<file path="config.mk">
export PLATFORM = asap7
export DESIGN_NAME = gate_reciprocal_counter
export DESIGN_NICKNAME = d
export VERILOG_FILES = /design/src/rtl/gate_reciprocal_counter_pkg.sv /design/src/rtl/gate_reciprocal_counter_sig_sync_edge.sv /design/src/rtl/gate_reciprocal_counter.sv
export SDC_FILE = /design/constraint.sdc
export NUM_CORES = 1
export LEC_CHECK = 0
export ABC_CLOCK_PERIOD_IN_PS = 520
export BUFFER_PORTS_ARGS = -buffer_cell BUFx4_ASAP7_75t_R
export CAP_MARGIN = 20
export CORE_MARGIN = 0.5
export CORE_UTILIZATION = 50
export CORNER = TC
export CTS_BUF_LIST = BUFx4_ASAP7_75t_R BUFx8_ASAP7_75t_R
export CTS_CLUSTER_SIZE = 10
export DETAILED_ROUTE_END_ITERATION = 8
export PLACE_DENSITY = 0.67
export REMOVE_ABC_BUFFERS = 1
export SLEW_MARGIN = 5
export SYNTH_ARGS = -nofsm -noshare
export SYNTH_HDL_FRONTEND = slang
export SYNTH_SLANG_ARGS = --single-unit
</file>
<file path="constraint.sdc">
# times in ps, capacitances in fF
create_clock -name clk -period 520 [get_ports clk]
set_input_delay 104 -clock clk [delete_from_list [all_inputs] [get_ports clk]]
set_output_delay 104 -clock clk [all_outputs]
set_load 5 [all_outputs]
</file>
<file path="src/rtl/gate_reciprocal_counter_pkg.sv">
// Shared state encoding and default widths for the reciprocal (equal-precision) counter.
package gate_reciprocal_counter_pkg;

  localparam int CNT_WIDTH_DEF = 32;

  typedef enum logic [2:0] {
    ST_IDLE       = 3'd0,
    ST_WAIT_GATE  = 3'd1,
    ST_OPEN_WAIT  = 3'd2,
    ST_MEASURE    = 3'd3,
    ST_CLOSE_WAIT = 3'd4,
    ST_REPORT     = 3'd5
  } state_e;

  function automatic logic state_is_busy(input state_e s);
    return (s == ST_OPEN_WAIT) || (s == ST_MEASURE) || (s == ST_CLOSE_WAIT);
  endfunction

endpackage

</file>
<file path="src/rtl/gate_reciprocal_counter_sig_sync_edge.sv">
// Two-flop synchronizer for an asynchronous input, followed by a rising-edge detector.
// Latency: a rising edge on async_in shows up as a one-cycle rise pulse 2-3 clk later.
// Backpressure: none; pulses are produced unconditionally.
module gate_reciprocal_counter_sig_sync_edge (
  input  logic clk,
  input  logic rst_n,
  input  logic async_in,
  output logic rise
);

  logic s1_q, s2_q, s3_q;

  always_ff @(posedge clk or negedge rst_n) begin
    if (!rst_n) begin
      s1_q <= 1'b0;
      s2_q <= 1'b0;
      s3_q <= 1'b0;
    end else begin
      s1_q <= async_in;
      s2_q <= s1_q;
      s3_q <= s2_q;
    end
  end

  assign rise = s2_q & ~s3_q;

endmodule

</file>
<file path="src/rtl/gate_reciprocal_counter.sv">
// Reciprocal frequency counter: aligns the preset gate to sig_in rising edges, counts Nx/Ns.
// Latency: results and meas_valid appear the cycle after the closing sig_rise (or abort).
// Backpressure: none; the consumer must capture nx_out/ns_out on the meas_valid pulse.
module gate_reciprocal_counter
  import gate_reciprocal_counter_pkg::*;
#(
  parameter int          CNT_WIDTH      = CNT_WIDTH_DEF,
  parameter logic [31:0] TIMEOUT_CYCLES = 32'd100_000_000
) (
  input  logic                 clk,
  input  logic                 rst_n,
  input  logic                 en,
  input  logic                 gate,
  input  logic                 sig_in,
  output logic [CNT_WIDTH-1:0] nx_out,
  output logic [CNT_WIDTH-1:0] ns_out,
  output logic                 meas_valid,
  output logic                 meas_err,
  output logic                 meas_ovf,
  output logic                 busy
);

  state_e               state_q, state_d;
  logic                 gate_prev_q;
  logic [CNT_WIDTH-1:0] nx_q, nx_d, ns_q, ns_d;
  logic                 ovf_q, ovf_d;
  logic [31:0]          wait_cnt_q, wait_cnt_d;
  logic [CNT_WIDTH-1:0] nx_out_q, nx_out_d, ns_out_q, ns_out_d;
  logic                 meas_valid_q, meas_valid_d;
  logic                 meas_err_q, meas_err_d;
  logic                 meas_ovf_q, meas_ovf_d;

  logic                 sig_rise, gate_rise, gate_fall;
  logic                 nx_sat, ns_sat, wait_last;
  logic [CNT_WIDTH-1:0] nx_inc, ns_inc;
  logic                 load, load_err;

  gate_reciprocal_counter_sig_sync_edge u_sig_sync (
    .clk      (clk),
    .rst_n    (rst_n),
    .async_in (sig_in),
    .rise     (sig_rise)
  );

  assign gate_rise = gate & ~gate_prev_q;
  assign gate_fall = ~gate & gate_prev_q;
  assign nx_sat    = &nx_q;
  assign ns_sat    = &ns_q;
  assign nx_inc    = nx_sat ? nx_q : nx_q + CNT_WIDTH'(1);
  assign ns_inc    = ns_sat ? ns_q : ns_q + CNT_WIDTH'(1);
  assign wait_last = (wait_cnt_q == TIMEOUT_CYCLES - 32'd1);

  always_comb begin
    state_d      = state_q;
    nx_d         = nx_q;
    ns_d         = ns_q;
    ovf_d        = ovf_q;
    wait_cnt_d   = wait_cnt_q;
    nx_out_d     = nx_out_q;
    ns_out_d     = ns_out_q;
    meas_err_d   = meas_err_q;
    meas_ovf_d   = meas_ovf_q;
    meas_valid_d = 1'b0;
    load         = 1'b0;
    load_err     = 1'b0;

    case (state_q)
      ST_IDLE: if (en && !gate) state_d = ST_WAIT_GATE;
      ST_WAIT_GATE: if (gate_rise) begin
        state_d    = ST_OPEN_WAIT;
        wait_cnt_d = '0;
      end
      ST_OPEN_WAIT: begin
        if (sig_rise) begin
          nx_d    = '0;
          ns_d    = '0;
          ovf_d   = 1'b0;
          state_d = ST_MEASURE;
        end else if (gate_fall || wait_last) begin
          load     = 1'b1;
          load_err = 1'b1;
          state_d  = ST_REPORT;
        end else begin
          wait_cnt_d = wait_cnt_q + 32'd1;
        end
      end
      ST_MEASURE: begin
        // An edge landing with gate_fall is an interior period, not the closing edge.
        ns_d  = ns_inc;
        ovf_d = ovf_q | ns_sat | (sig_rise & nx_sat);
        if (sig_rise) nx_d = nx_inc;
        if (gate_fall) begin
          state_d    = ST_CLOSE_WAIT;
          wait_cnt_d = '0;
        end
      end
      ST_CLOSE_WAIT: begin
        ns_d       = ns_inc;
        ovf_d      = ovf_q | ns_sat;
        wait_cnt_d = wait_cnt_q + 32'd1;
        if (sig_rise) begin
          nx_d    = nx_inc;
          ovf_d   = ovf_q | ns_sat | nx_sat;
          load    = 1'b1;
          state_d = ST_REPORT;
        end else if (wait_last) begin
          load     = 1'b1;
          load_err = 1'b1;
          state_d  = ST_REPORT;
        end
      end
      ST_REPORT: begin
        nx_d    = '0;
        ns_d    = '0;
        ovf_d   = 1'b0;
        state_d = en ? ST_WAIT_GATE : ST_IDLE;
      end
      default: state_d = ST_IDLE;
    endcase

    if (!en && state_q != ST_REPORT) begin
      state_d    = ST_IDLE;
      nx_d       = '0;
      ns_d       = '0;
      ovf_d      = 1'b0;
      wait_cnt_d = '0;
      load       = 1'b0;
    end

    // Results are latched on entry so meas_valid coincides with the REPORT cycle.
    if (load) begin
      meas_valid_d = 1'b1;
      meas_err_d   = load_err;
      meas_ovf_d   = ovf_d;
      nx_out_d     = load_err ? '0 : nx_d;
      ns_out_d     = load_err ? '0 : ns_d;
    end
  end

  always_ff @(posedge clk or negedge rst_n) begin
    if (!rst_n) begin
      state_q      <= ST_IDLE;
      gate_prev_q  <= 1'b0;
      nx_q         <= '0;
      ns_q         <= '0;
      ovf_q        <= 1'b0;
      wait_cnt_q   <= '0;
      nx_out_q     <= '0;
      ns_out_q     <= '0;
      meas_valid_q <= 1'b0;
      meas_err_q   <= 1'b0;
      meas_ovf_q   <= 1'b0;
    end else begin
      state_q      <= state_d;
      gate_prev_q  <= gate;
      nx_q         <= nx_d;
      ns_q         <= ns_d;
      ovf_q        <= ovf_d;
      wait_cnt_q   <= wait_cnt_d;
      nx_out_q     <= nx_out_d;
      ns_out_q     <= ns_out_d;
      meas_valid_q <= meas_valid_d;
      meas_err_q   <= meas_err_d;
      meas_ovf_q   <= meas_ovf_d;
    end
  end

  assign nx_out     = nx_out_q;
  assign ns_out     = ns_out_q;
  assign meas_valid = meas_valid_q;
  assign meas_err   = meas_err_q;
  assign meas_ovf   = meas_ovf_q;
  assign busy       = state_is_busy(state_q);

endmodule
</file>
==> flow_metrics.tcl, run 1 <==
set metrics [dict create \
    status "complete, no violations" \
    synth_compound_area_share_pct 21.7 \
    core_um2 275 \
    setup_viol 0 \
    cp_common_cell "OR3x1" \
    critPathMaxStageDelay_ps 86 \
    synthTopCellsByArea "DFFASRHQNx1 (46%), AO22x1 (5.5%), INVx1 (4.8%), OR3x1 (4.5%), OR4x1 (3.7%)" \
    ys_ff_latch 171 \
    portBuffers 72 \
    cts_buffer_depth 2 \
    grt_pass1_vias 9267 \
    synth.most_common_cell "DFFASRHQNx1" \
    path_class "reg -> reg" \
    crit_arrival_ps 521 \
    synth_largest_area_cell "DFFASRHQNx1" \
    end_kind "flop" \
    drt_iter0_markers 321 \
    ys_warn_count 1 \
    final_area_um2 161 \
    drive_above_1_share_pct 19.6 \
    ir_drop_mv 2.28 \
    syn_area_um2 141 \
    wl_per_cell_um 2.22 \
    post_cts_resize_count 0 \
    vias 10600 \
    boundaryPins 73 \
    initial_core_util_pct 51.2 \
    final_nets 1222 \
    cts_buffers 17 \
    synth_comb_area_leader "simple AND/OR/NAND/NOR gates" \
    global_route.usage.total_pct 11.6 \
    final_max_slew_viol_count 0 \
    firstDrtPassIters 4 \
    row_count 61 \
    relSlewSlack_pct 40.3 \
    synthAdderAreaFrac_pct 0 \
    grt_max_degree 64 \
    fmax_ghz 2.17 \
    synth_top_flop_cell "DFFASRHQNx1" \
    pwr_density_cell_nw_per_um2 5190 \
    h-tree-depth 4 \
    synthesis.instances 1000 \
    synth-xor-area-share_pct 0.228 \
    netlist.area_leader.share_pct 46.1 \
    tightestPinTransition_ps 191 \
    avgSynthCellArea_um2 0.141 \
    yosys-top-cells-count "DFFASRHQNx1 (171), INVx1 (153), OR3x1 (73), BUFx2 (60), AO22x1 (59)" \
    ys_types 34 \
    dpl.cell_count 1320 \
    grt_pass1_wl_um 4800 \
    fillCellCount 1477 \
    async_reset_ff_share_pct 100 \
    layout.cells.non_filler 1351 \
    clkLatencyLatePin_ps 83 \
    die_width_um 17.8 \
    crit_path_start_kind "flop" \
    power.leakage_nw 115 \
    hold_buffers 0 \
    viasPerCell 7.84 \
    cts_setup_buffers 0 \
    fin_ws_ps 58.7 \
    final-hold-violation-count 0 \
    cp.depth 7 \
    crit_family "simple AND/OR/NAND/NOR gates" \
    die_y_um 17.8 \
    yosys.area_share.simple_pct 23.8 \
    area_growth_pct 14.6 \
    diodes 0 \
    yosysSeqAreaShare_pct 46.1 \
    place.gp.congestion 0.576 \
    clock_sinks 171 \
    maxCapViolCount 0 \
    ant_nets 0 \
    wl_um 3000 \
    hold_class "in -> async" \
    grt_overflow 0 \
    reg2regPathDepth 7 \
    finalSetupTns_ps 0 \
    crit_path_cell_trace "OR4x1 > OR3x1 > OR5x1 > OR4x1 > OR3x1 > OR3x1 > AOI22x1" \
    place_hpwl_um 2100 \
    slowest_stage "DFFASRHQNx1" \
    drc 0 \
    fin_crit_sh_pct 88.7 \
    die-area_um2 316 \
    dp_slack_ps 61.4 \
    postPlaceCellArea_um2 156 \
    fin_worst_skew_ps 7.15 \
    p_total_mw 0.837 \
    cp.buffers_inverters 0 \
    period_minus_slack_ps 461 \
    clk_pin_slew_ps 19 \
    rsz0062_at_grt "false" \
    cts-root-buf "BUFx4" \
    crit_required_ps 580 \
    cts_tree "built" \
    crit_fanout 8 \
]
==> area by class of cell <==
| class | count | area, um^2 | area share, % |
|---|---|---|---|
| clock inverter | 14 | 2.20 | 1.37 |
| tap | 122 | 3.56 | 2.21 |
| clock buffer | 17 | 2.90 | 1.80 |
| sequential | 171 | 64.8 | 40.2 |
| timing repair buffer | 91 | 9.20 | 5.71 |
| tie | 171 | 7.48 | 4.64 |
| inverter | 153 | 6.69 | 4.15 |
| multi-input combinational | 612 | 64.4 | 39.9 |
==> power by group <==
group / leakage (nW) / internal [mW] / total [mW] / switching (mW)
Sequential: 24.4 / 0.250 / 0.272 / 0.0223
Combinational: 85.4 / 0.103 / 0.283 / 0.181
Clock: 5.59 / 0.122 / 0.282 / 0.159
==> cell usage in the layout, fill, tap and decap left out, drive strengths merged, types with 32 or more instances in the layout <==
cell / count
OAI21: 32
OA21: 39
TIEHI: 171
AND2: 37
OR4: 51
BUF: 108
NOR2: 43
OR3: 73
INV: 163
AO22: 59
DFFASRHQN: 171
AO21: 51
==> final timing paths <==
| kind | endpoint | start | slack [ps] |
|---|---|---|---|
| worst min-delay path | wait_cnt_q[3] | rst_n | 27 |
| worst max-delay path | wait_cnt_q[29] | wait_cnt_q[0] | 59 |
| max in group asynchronous | ns_q[20] | rst_n | 356 |
| worst min register to register | u_sig_sync.s2_q | u_sig_sync.s1_q | 41 |
| worst max register to register | wait_cnt_q[29] | wait_cnt_q[0] | 59 |
| min in group clk | u_sig_sync.s1_q | sig_in | 29 |
==> registers in the layout, indices dropped and copies added, names as in the netlist, 3 cells and up <==
signal	flops
ns_out	32
ns_q	32
nx_out	32
nx_q	32
state_q	3
wait_cnt_q	32
==> per-stage QoR <==
stage	utilization, %	hold WS [ps]
after floorplan	-	46.6
after global placement	56.8	47.6
after detailed placement	56.8	47.9
after CTS	58.7	25.7
after global routing	58.7	21.5
final	58.7	27.1
==> logic make-up (layout without fill, tap and decap cells) <==
group                     after synthesis  count (layout)
and+or+nand+nor                       350             350
AOI/OAI and AO/OA                     260             260
buffers and inverters                 216             275
DFF                                   171             171
xor gates and xnor gates                2               2
other                                   1             171
==> routing by layer <==
| metal | track usage [%] | wire length, um |
|---|---|---|
| M4 | 2.52 | 322 |
| M5 | 1.80 | 30 |
| M6 | 0 | 0 |
| M7 | 0 | 0 |
| M2 | 30.1 | 1160 |
| M3 | 22.9 | 1490 |
(Power assumes the default switching activity.)
==> run 2, diff against run 1 <==
--- a/config.mk
+++ b/config.mk
@@ -5,16 +5,16 @@
 export SDC_FILE = /design/constraint.sdc
 export NUM_CORES = 1
 export LEC_CHECK = 0
-export ABC_CLOCK_PERIOD_IN_PS = 520
+export ABC_CLOCK_PERIOD_IN_PS = 531
 export BUFFER_PORTS_ARGS = -buffer_cell BUFx4_ASAP7_75t_R
 export CAP_MARGIN = 20
 export CORE_MARGIN = 0.5
-export CORE_UTILIZATION = 50
+export CORE_UTILIZATION = 55
 export CORNER = TC
 export CTS_BUF_LIST = BUFx4_ASAP7_75t_R BUFx8_ASAP7_75t_R
 export CTS_CLUSTER_SIZE = 10
 export DETAILED_ROUTE_END_ITERATION = 8
-export PLACE_DENSITY = 0.67
+export PLACE_DENSITY = 0.72
 export REMOVE_ABC_BUFFERS = 1
 export SLEW_MARGIN = 5
 export SYNTH_ARGS = -nofsm -noshare
==> constraint.sdc (replaced) <==
# times in ps, capacitances in fF
create_clock -name clk -period 531 [get_ports clk]
set_input_delay 106.2 -clock clk [delete_from_list [all_inputs] [get_ports clk]]
set_output_delay 106.2 -clock clk [all_outputs]
set_load 5 [all_outputs]
==> run 2 against run 1 <==
Net effect: first-iteration DRC count fell by 17%; final cell count fell by 0.30%; clock skew barely moved; via count rose by 0.40%; sequential share of layout area rose by 0.062 points; worst setup slack improved by 11 ps; clock power barely moved; sequential power fell by 2%; register-to-register slack improved by 11 ps; die area fell by 8.6%; critical endpoint unchanged; largest cell class unchanged.
==> flow_metrics.tcl, run 2 (synthesis gave the netlist of run 1 again) <==
set metrics [dict create \
    finalSetupTns_ps 0 \
    die_width_um 17.0 \
    vias 10600 \
    routed-wl-m3_um 1530 \
    portBuffers 72 \
    grt_max_degree 90 \
    top_layer "M5" \
    cts_buffer_depth 2 \
    grt_pass1_vias 9240 \
    post_cts_resize_count 0 \
    final_nets 1221 \
    path_class "reg -> reg" \
    firstDrtPassIters 4 \
    status "complete, no violations" \
    rsz0062_at_grt "false" \
    drive_above_1_share_pct 19.6 \
    crit_arrival_ps 520 \
    grt_overflow 0 \
    cts_setup_buffers 0 \
    clkLatencyLatePin_ps 82 \
    crit_path_start_kind "flop" \
    r2r_end "wait_cnt_q[29]" \
    crit_required_ps 590 \
    die-area_um2 289 \
    final_cell_mix "DFFASRHQNx1 (171), TIEHIx1 (171), INVx1 (153)" \
    row_count 59 \
    final_max_slew_viol_count 0 \
    wl_um 3000 \
    global_route.usage.total_pct 12.7 \
    area_growth_pct 14.4 \
    diodes 0 \
    power.leakage_nw 115 \
    ir_drop_mv 3.06 \
    clock_sinks 171 \
    relSlewSlack_pct 18.8 \
    wl_m4_um 352 \
    grt_pass1_wl_um 4700 \
    cts_tree "built" \
    place.gp.congestion 0.572 \
    cts-root-buf "BUFx4" \
    regToRegSetupSlack_ps 70 \
    boundaryPins 73 \
    fin_ws_ps 69.9 \
    fmax_ghz 2.17 \
    tightestPinTransition_ps 260 \
    initial_core_util_pct 55.4 \
    fin_crit_sh_pct 86.8 \
    cts_buffers 17 \
    hold_class "in -> reg" \
    period_minus_slack_ps 461 \
    drt_iter0_markers 267 \
    crit_fanout 8 \
    dp_slack_ps 72.5 \
    setup.worst_path.end "wait_cnt_q[29]" \
    final-hold-violation-count 0 \
    place_hpwl_um 2120 \
    end_kind "flop" \
    setup_viol 0 \
    maxCapViolCount 0 \
    hold_buffers 0 \
    clk_pin_slew_ps 20 \
    h-tree-depth 4 \
    core_um2 254 \
    wl_per_cell_um 2.23 \
    startpoint "wait_cnt_q[0]" \
    die_y_um 17.0 \
    wl_m2_um 1070 \
    reg2regPathDepth 7 \
    holdWs_ps 33.2 \
    drc 0 \
    reg2reg_from "wait_cnt_q[0]" \
    viasPerCell 7.89 \
    ant_nets 0 \
    pwr_density_cell_nw_per_um2 5110 \
    fin_worst_skew_ps 7.16 \
]
[run 2: cell types whose count changed in the layout (fill, tap and decap cells not counted), sizes merged]
cell / change
CKINVDC: -1
INV: -2
BUF: +3
[run 2: how the worst min path moves through the flow]
stage	slack, ps	startpoint	cells after the start	end
3_5_place_dp	50	u_sig_sync.s1_q	1	u_sig_sync.s2_q
2_1_floorplan	47	u_sig_sync.s1_q	1	u_sig_sync.s2_q
5_1_grt	28	sig_in	1	u_sig_sync.s1_q
3_3_place_gp	48	u_sig_sync.s1_q	1	u_sig_sync.s2_q
6_report	33	sig_in	1	u_sig_sync.s1_q
4_1_cts	31	sig_in	1	u_sig_sync.s1_q
[run 2: critical path: stages (launching register included)]
cell and delay [ps]:
DFFASRHQNx1 87, OR4x1 59, OR3x1 57, OR5x1 70
OR4x1 66, OR3x1 44, OR3x1 37, AOI22x1 16
[run 2: layout make-up]
type / count / area, um^2
inverter: 153 / 6.69
multi-input combinational: 612 / 64.4
tap: 118 / 3.44
fill: 1433 / 92.8
tie: 171 / 7.48
clock buffer: 21 / 3.38
clock inverter: 11 / 1.69
timing repair buffer: 90 / 9.10
sequential: 171 / 64.8
[run 2: report_power, final]
group          internal [mW]  leakage [nW]  total (mW)  switching, mW
registers              0.245          24.4       0.266         0.0212
clock network          0.132          5.80       0.281          0.148
logic                  0.100          85.3       0.276          0.176
total                  0.477           115       0.822          0.345
[run 2: metal layers]
layer	GRT usage (%)	up-vias
M7	0	-
M6	0	0
M5	2.40	0
M4	2.63	69
M3	25.8	805
M2	31.9	5929
M1	-	3831
[run 2: stage by stage]
stage | cells | area, um^2 | total power, mW | util (%)
after floorplan | 1107 | 143 | 0.474 | -
after global placement | 1315 | 156 | 0.544 | 61.4
after detailed placement | 1315 | 156 | 0.546 | 61.4
after CTS | 1347 | 161 | 0.824 | 63.4
after global routing | 1347 | 161 | 0.850 | 63.4
final | 1347 | 161 | 0.822 | 63.4
==> run 3, diff against run 2 <==
--- a/config.mk
+++ b/config.mk
@@ -14,6 +14,7 @@
 export CTS_BUF_LIST = BUFx4_ASAP7_75t_R BUFx8_ASAP7_75t_R
 export CTS_CLUSTER_SIZE = 10
 export DETAILED_ROUTE_END_ITERATION = 8
+export GPL_TIMING_DRIVEN = 0
 export PLACE_DENSITY = 0.72
 export REMOVE_ABC_BUFFERS = 1
 export SLEW_MARGIN = 5
==> run 3 against run 2 <==
Net effect: die area did not move; worst hold slack got worse by 6.6 ps; clock-buffer cell count is 2 higher; worst setup slack worse by 55 ps; first-iteration DRC count up 7.9%; routed wire length shrank 2.1%; combinational power shrank 2%; clock skew up 0.67 ps; critical path depth increased by 1; global-route usage is 0.44 points lower; highest routed layer unchanged.
==> flow_metrics.tcl, run 3 (synthesis gave the netlist of run 1 again) <==
set metrics [dict create \
    final_nets 1212 \
    h-tree-depth 4 \
    drc 0 \
    viasPerCell 7.87 \
    path_class "reg -> reg" \
    fin_worst_skew_ps 7.83 \
    die-area_um2 289 \
    clkLatencyLatePin_ps 83 \
    cts_tree "built" \
    fin_crit_sh_pct 97.1 \
    final_max_slew_viol_count 0 \
    fin_ws_ps 15.3 \
    crit_arrival_ps 589 \
    area_growth_pct 14.6 \
    cts_setup_buffers 0 \
    ir_drop_mv 3.44 \
    period_minus_slack_ps 516 \
    die_width_um 17.0 \
    rsz0062_at_grt "false" \
    grt_max_degree 53 \
    firstDrtPassIters 4 \
    wl_um 2940 \
    postPlaceCellArea_um2 157 \
    final-hold-violation-count 0 \
    hold_buffers 0 \
    power.leakage_nw 118 \
    end_kind "flop" \
    final_area_um2 161 \
    slowest_stage "DFFASRHQNx1" \
    boundaryPins 73 \
    cp.buffers_inverters 3 \
    drt_iter0_markers 288 \
    tightestPinTransition_ps 218 \
    place.gp.congestion 0.562 \
    reg2regPathDepth 8 \
    crit_required_ps 604 \
    clk_pin_slew_ps 19 \
    startpoint "state_q[1]" \
    portBuffers 72 \
    crit_path_start_kind "flop" \
    relSlewSlack_pct 31.8 \
    drive_above_1_share_pct 19.1 \
    final_cell_mix "DFFASRHQNx1 (171), TIEHIx1 (171), INVx1 (152)" \
    initial_core_util_pct 55.4 \
    reg2reg_from "state_q[1]" \
    ant_nets 0 \
    fmax_ghz 1.94 \
    grt_pass1_wl_um 4590 \
    cts_buffers 17 \
    crit_path_cell_trace "INVx1 > OR3x1 > NAND2x2 > AND3x1 > AO32x1 > INVx2 > BUFx16f > AO22x1" \
    place_hpwl_um 2060 \
    core_um2 254 \
    cp.depth 8 \
    fillCellCount 1390 \
    grt_pass1_vias 9063 \
    grt_overflow 0 \
    crit_family "buffers and inverters" \
    vias 10500 \
    cts-root-buf "BUFx4" \
    wl_per_cell_um 2.20 \
    status "complete, no violations" \
    critPathMaxStageDelay_ps 97 \
    pwr_density_cell_nw_per_um2 5130 \
    die_y_um 17.0 \
    global_route.usage.total_pct 12.3 \
    post_cts_resize_count 1 \
    finalSetupTns_ps 0 \
    diodes 0 \
    row_count 59 \
    dp_slack_ps -5.72 \
    cts_buffer_depth 2 \
    clock_sinks 171 \
    hold_class "in -> async" \
    crit_fanout 36 \
    maxCapViolCount 0 \
    setup_viol 0 \
]
run 3: cell count changes in the layout (fill, tap and decap cells not counted), sizes merged:
cell	change
BUF	-7
CKINVDC	-3
run 3: area by class of cell:
cell class	instances	area, um^2	share of cell area, %
Sequential cell	171	64.8	40.2
Clock buffer	23	3.81	2.36
Tap cell	118	3.44	2.13
Clock inverter	8	0.744	0.461
Tie cell	171	7.48	4.64
Multi-Input combinational cell	612	64.4	40.0
Timing Repair Buffer	81	9.78	6.07
Inverter	153	6.71	4.16
run 3: metal layers:
metal / wire [um] / GRT usage [%]
M6: 0 / 0
M2: 1100 / 32.0
M4: 312 / 2.17
M7: 0 / 0
M5: 43 / 2.16
M3: 1480 / 24.4
run 3: power breakdown:
group	internal, mW	switching [mW]	leakage [nW]
clock	0.144	0.143	6.03
combinational	0.0991	0.171	87.3
sequential	0.245	0.0248	24.4
total	0.488	0.338	118
run 3: worst paths after layout:
kind | to | slack (ps)
worst max-delay path | nx_out[18] | 15
worst min-delay path | ns_out[31] | 27
worst max register to register | nx_out[18] | 15
worst min register to register | u_sig_sync.s2_q | 48
max in group asynchronous | wait_cnt_q[9] | 362
min in group clk | u_sig_sync.s1_q | 33
run 3: metrics by stage:
step | util, % | instances | hold WS [ps] | total power [mW]
global route | 63.5 | 1337 | 23.9 | 0.852
detailed placement | 61.7 | 1306 | 49.0 | 0.544
CTS | 63.5 | 1337 | 28.7 | 0.827
floorplan | - | 1107 | 46.6 | 0.474
global placement | 60.7 | 1297 | 47.4 | 0.536
finish | 63.5 | 1337 | 26.6 | 0.827
